$ cat config.mk
export PLATFORM = asap7
export DESIGN_NAME = regfile_arbiter
export DESIGN_NICKNAME = d
export VERILOG_FILES = /design/src/rtl/regfile_arbiter.sv
export SDC_FILE = /design/constraint.sdc
export NUM_CORES = 1
export LEC_CHECK = 0
export ABC_CLOCK_PERIOD_IN_PS = 310
export BUFFER_PORTS_ARGS = -buffer_cell BUFx2_ASAP7_75t_R
export CORE_ASPECT_RATIO = 0.7
export CORE_MARGIN = 1
export CORE_UTILIZATION = 40
export CORNER = TC
export DETAILED_ROUTE_END_ITERATION = 10
export PLACE_DENSITY = 0.74
export SYNTH_ARGS = -nofsm -noshare
export SYNTH_HDL_FRONTEND = slang
export SYNTH_SLANG_ARGS = --single-unit
$ cat constraint.sdc
# times in ps, capacitances in fF
create_clock -name clk -period 310 [get_ports clk]
set_input_delay 62 -clock clk [delete_from_list [all_inputs] [get_ports clk]]
set_output_delay 62 -clock clk [all_outputs]
set_load 10 [all_outputs]
$ cat src/rtl/regfile_arbiter.sv
// Round-robin arbiter sharing one single-port regfile between ports A and B.
// Each transaction is a req/ack handshake. All outputs come from registers.
module regfile_arbiter #(
    parameter int AW = 5,
    parameter int DW = 32
) (
    input  logic          clk,
    input  logic          reset_,
    input  logic          req_a,
    input  logic          wr_a,
    input  logic [AW-1:0] addr_a,
    input  logic [DW-1:0] wdata_a,
    output logic          ack_a,
    output logic [DW-1:0] rdata_a,
    input  logic          req_b,
    input  logic          wr_b,
    input  logic [AW-1:0] addr_b,
    input  logic [DW-1:0] wdata_b,
    output logic          ack_b,
    output logic [DW-1:0] rdata_b,
    output logic          rf_we_,
    output logic [AW-1:0] rf_addr,
    output logic [DW-1:0] rf_din,
    input  logic [DW-1:0] rf_dout,
    output logic          busy
);

    typedef enum logic [1:0] {
        IDLE,
        ACCESS,
        CAPT,
        DONE
    } state_t;

    state_t state;
    logic   win_b;
    logic   last_b;
    logic   pick_b;
    logic   pick_wr;

    // B wins when it is the only requester, or on contention when A went last
    assign pick_b  = req_b & (~req_a | ~last_b);
    assign pick_wr = pick_b ? wr_b : wr_a;

    always_ff @(posedge clk or negedge reset_) begin
        if (!reset_) begin
            state   <= IDLE;
            rf_we_  <= 1'b1;
            rf_addr <= '0;
            rf_din  <= '0;
            ack_a   <= 1'b0;
            ack_b   <= 1'b0;
            rdata_a <= '0;
            rdata_b <= '0;
            busy    <= 1'b0;
            win_b   <= 1'b0;
            last_b  <= 1'b1;
        end else begin
            unique case (state)
                IDLE: begin
                    if (req_a | req_b) begin
                        win_b   <= pick_b;
                        last_b  <= pick_b;
                        rf_addr <= pick_b ? addr_b : addr_a;
                        rf_din  <= pick_b ? wdata_b : wdata_a;
                        rf_we_  <= ~pick_wr;
                        busy    <= 1'b1;
                        state   <= ACCESS;
                    end
                end
                ACCESS: begin
                    // the write strobe commits on this edge
                    if (!rf_we_) begin
                        rf_we_ <= 1'b1;
                        ack_a  <= ~win_b;
                        ack_b  <= win_b;
                        state  <= DONE;
                    end else begin
                        state <= CAPT;
                    end
                end
                CAPT: begin
                    if (win_b) begin
                        rdata_b <= rf_dout;
                    end else begin
                        rdata_a <= rf_dout;
                    end
                    ack_a <= ~win_b;
                    ack_b <= win_b;
                    state <= DONE;
                end
                DONE: begin
                    ack_a <= 1'b0;
                    ack_b <= 1'b0;
                    busy  <= 1'b0;
                    state <= IDLE;
                end
                default: begin
                    state <= IDLE;
                end
            endcase
        end
    end

endmodule

* Word-level counts from Yosys, hierarchy flattened *
Cells that the tools add are included.

storage, ports and cells
  bits of input ports = 112
  RAM bits = 0
  word-level logic and storage cells = 47
  memories kept = 0
  output and inout port bits = 105
  bits in read-only memories = 0
  bits in latches = 0
  flip-flop bits (word level) = 109

cells by class
  divide/modulo/power cells = 0
  add/subtract/negate cells = 0
  $lt $le $gt $ge = 0
  reductions and logical operators = 10
  equality and inequality tests = 5
  $mul = 0
  shift operators = 0
  mux-type cells = 14
  bitwise operators = 7

operator list
  kind                count
  $mux 32             1
  $reduce_and 2->1    6
  $pmux 2 s4          1
  $mux 1              6
  $pmux 1 s3          2
  $mux 5              1
  $eq 2x2->1 const B  2
  $ne 2x2->1 const B  2
  $not 1->1           4
  $pmux 1 s2          2
  $reduce_bool 2->1   2
  $reduce_bool 3->1   1
  $eq 2x1->1 const B  1
  $logic_not 2->1     1
  $mux 2              1
  $or 1x1->1          2
  $and 1x1->1         1

* Longest topological paths before layout *
  depth in word-level cells = 7
  mapped depth = 7
  gate-level depth less buffers = 4

* Worst setup path after synthesis *
Ideal clock, no wire load.

  kind = register -> register
  from = register state[1]
  to = register rf_addr[0]
  path slack = 84.4 ps
  period minus slack after synthesis = 225.6 ps
  buffers on the path = 3
  cell stages (with the launch flop) = 8
  data arrival time = 197.1 ps
  setup time = 28.5 ps
  required time = 281.5 ps
  path through = DFFASRHQNx1 BUFx6f AND2x4 OAI21x1 BUFx3 BUFx4f AOI21x1 AOI22x1

between the ends
  cells in the longest elaborated chain, start to end = 2

RTL lines
  what                               RTL line  RTL
  start, declared                    35        state_t state;
  start signal, assigned             47        state <= IDLE;
  start signal, assigned             68        state <= ACCESS;
  start signal, assigned             77        state <= DONE;
  $logic_not 2->1                    59        unique case (state)
  $reduce_and 2->1 (no source line)  n/a
  end signal, assigned               64        rf_addr <= pick_b ? addr_b : addr_a;
  end, declared                      22        output logic [AW-1:0] rf_addr,

No other way between the ends.
A chain may end at the register's enable or synchronous reset.

* Worst setup path after layout *
  from = register state[0]
  to = register rdata_a[25]

between the ends
  cells in the longest elaborated chain, start to end = 2

RTL lines
  what                               RTL line  RTL
  $eq 2x2->1                         59
  $reduce_and 2->1 (no source line)  n/a
  end signal, assigned               86        rdata_a <= rf_dout;
  end, declared                      14        output logic [DW-1:0] rdata_a,

No other way between the ends.

==> metrics.md <==
| Metric | Value |
|---|---|
| Vias in the first global route | 5535 |
| Top Ports | 217 |
| Pleak | 0.06206 µW |
| Power per cell area | 27480 nW/µm² |
| Cell taking the most area after synthesis | DFFASRHQNx1 |
| GRT Resource Usage Total | 8.579% |
| First-pass GRT wire length | 2778 µm |
| Remaining global-route overflow | 0 |
| Largest net degree at the start of global routing | 65 |
| Max Fclk | 3.657 GHz |
| Hold Fails Final Rpt | 0 |
| P&R area growth vs syn | 28.22% |
| CTS clock-pin slew for the worst setup and hold paths | 33 ps |
| Routed len/inst | 1.946 µm |
| Final min period | 273.5 ps |
| CTS buffer count | 9 |
| Crit end category | register |
| DIE AREA | 255.5 µm² |
| CP Data Arrival Time | 324 ps |
| Via count | 6035 |
| Area of the multi-input gates | 27.16 µm² |
| Postcts setup bufs | 0 |
| Initial core utilization | 41.31% |
| Max-slew violations | 0 |
| Clock net sink count | 109 |
| Layout Nets | 950 |
| Chip width | 18.68 µm |
| Core Rows | 42 |
| TritonCTS clock tree | built |
| Port bufs | 216 |
| Synth warnings | 1 |
| Critical-path top delay cell | DFFASRHQNx1 |
| Placed Area | 98.20 µm² |
| Root Buffer | BUFx4 |
| Critical Path RT | 360 ps |
| Clock power share | 7.9% |
| Sw Ratio | 54.37% |
| Drt first pass iters | 4 |
| CP Launch Type | register |
| Max stage delay on crit path | 77 ps |
| Setup TNS | 0 ps |
| FF+latch count, synth | 109 |
| Ranking of synthesized cells by area | DFFASRHQNx1, AO21x1, AOI22x1 |
| RSZ-0062 raised after global routing | no |
| Htree depth | 3 |
| Hold Crit Class | in2reg |
| Final setup violation count | 0 |
| Status | finished clean |
| Sequential fraction of the synthesis area | 53.03% |
| Core ar. | 188.6 µm² |
| Library cells used by synthesis | 23 |
| Mapped Cells | 523 |
| Clock Tree Buf Depth | 2 |
| Final WL | 1804 µm |
| Hold slack | 8.876 ps |
| Slew margin rel. | 64.02% |
| Post-cts resize count | 0 |
| CP Max Fanout | 64 |
| Final instance area | 99.90 µm² |
| Vias per cell | 6.510 |
| CTS Hold Buffers Added | 1 |
| Sw power | 1492 µW |
| Vert. Die Dim | 13.68 µm |
| Number of remaining DRC errors | 0 |
| Worst skew pair latency | 68 ps |
| Syn Area/Cell | 0.1490 µm² |
| Post-DP HPWL | 1396 µm |
| DRT iter0 DRCs | 140 |
| Max-cap violations | 0 |
| Clk_skew | 5.614 ps |
| Worst vdd ir | 14.49 mV |
| Antenna Cells | 0 |
| Comb pwr share | 61.9% |
| Worst slew pin tran | 115.1 ps |
| Crit path kind | reg2reg |
| Placer Congestion | 0.5543 |
| Mapped cell area | 77.92 µm² |
| Share of layout cells above drive strength 1 | 30.60% |
| Int Pwr | 1252 µW |
| Tcrit/Tclk final | 88.21% |
| Seq pwr share | 30.2% |
| Sequential cell area | 41.32 µm² |
| Crit path cell chain | BUFx3 > AND3x1 > BUFx10 > NOR2x1 > AO21x1 |
| Fin util | 52.97% |
| Filler Cell Count | 1044 |
| Routed Antenna Nets | 0 |
| Top-area cell type share of the netlist area | 53.03% |
==> cells in the mapped netlist, drive strengths merged <==
library cell / n
NOR2: 32
INV: 111
OA211: 1
AND3: 3
AOI21: 38
OR3: 4
NAND2: 41
AND2: 1
AO32: 3
AND4: 32
AO21: 70
BUF: 38
TIEHI: 1
OAI21: 1
XOR2: 1
DFFASRHQN: 109
AOI22: 37
==> per-stage QoR <==
step	instances	setup slack [ps]	total power, µW
floorplan	631	84.36	2272
global placement	910	57.13	2533
detailed placement	910	56.81	2544
CTS	927	41.22	2755
global route	927	33.15	2833
finish	927	36.54	2745
==> worst paths after layout <==
kind | from | endpoint | slack [ps] | depth (start not counted)
min in group asynchronous | reset_ | state[0] | 13 | 2
max in group asynchronous | reset_ | rf_din[17] | 204 | 3
worst min register to register | rf_din[21] | rf_din[21] | 56 | 1
worst max register to register | state[0] | rdata_a[25] | 37 | 5
worst max-delay path | state[0] | rdata_a[25] | 37 | 5
worst min-delay path | rf_dout[28] | rdata_a[28] | 9 | 2
==> cell usage in the layout (no fill, tap or decap), types with 2 or more instances in the layout <==
cell and n:
BUFx3 13, AND3x1 3, OR3x1 4, NAND2x1 41, AND4x1 32, AOI22x1 37, NOR2x1 32, INVx1 110
BUFx2 216, DFFASRHQNx1 109, BUFx4 9, AOI21x1 38, TIEHIx1 109, INVx5 4, INVx4 2, AO32x1 3
BUFx6f 4, AO21x2 4, AO21x1 66
==> flip-flops by register name, indices dropped and copies added, names as in the netlist <==
register and count:
state 2, ack_a 1, rdata_a 32, rdata_b 32
win_b 1, rf_we_ 1, ack_b 1, busy 1
rf_din 32, rf_addr 5, last_b 1
==> kinds of logic (layout without fill, tap and decap cells) <==
group	after synthesis	after routing	synth area share (%)
other cells	1	109	0.05614
buf+inv	149	361	12.07
flops	109	109	53.03
compound gates	150	150	21.28
xor+xnor	1	1	0.2058
simple gates	113	113	13.36
==> worst max-delay path, delay by kind of cell (launching register included) <==
kind | cells | cell delay, ps
buffers and inverters | 2 | 75
AOI/OAI and AO/OA | 1 | 21
DFF | 1 | 77
and+or+nand+nor | 2 | 51
==> layer usage <==
layer	wire, µm	track usage (%)	share of wire, %
M5	123	3.334	6.8
M4	297	4.637	16
M3	723	14.32	40
M7	0	0	0
M6	0	0	0
M2	660	20.58	37
==> power by group through the flow <==
stage	clock network [µW]	registers, µW	logic [µW]
3_3_place_gp	0	840	1690
6_report	218	828	1700
4_1_cts	222	829	1700
5_1_grt	232	841	1760
2_1_floorplan	0	823	1450
3_5_place_dp	0	841	1700
==> cell type report <==
class / count / share of cell area (%)
Clock buffer: 9 / 0.9194
Clock inverter: 7 / 0.7151
Inverter: 111 / 4.904
Multi-Input combinational cell: 264 / 27.19
Sequential cell: 109 / 41.36
Tap cell: 84 / 2.452
Tie cell: 109 / 4.772
Timing Repair Buffer: 234 / 17.69
(Power assumes the default switching activity.)
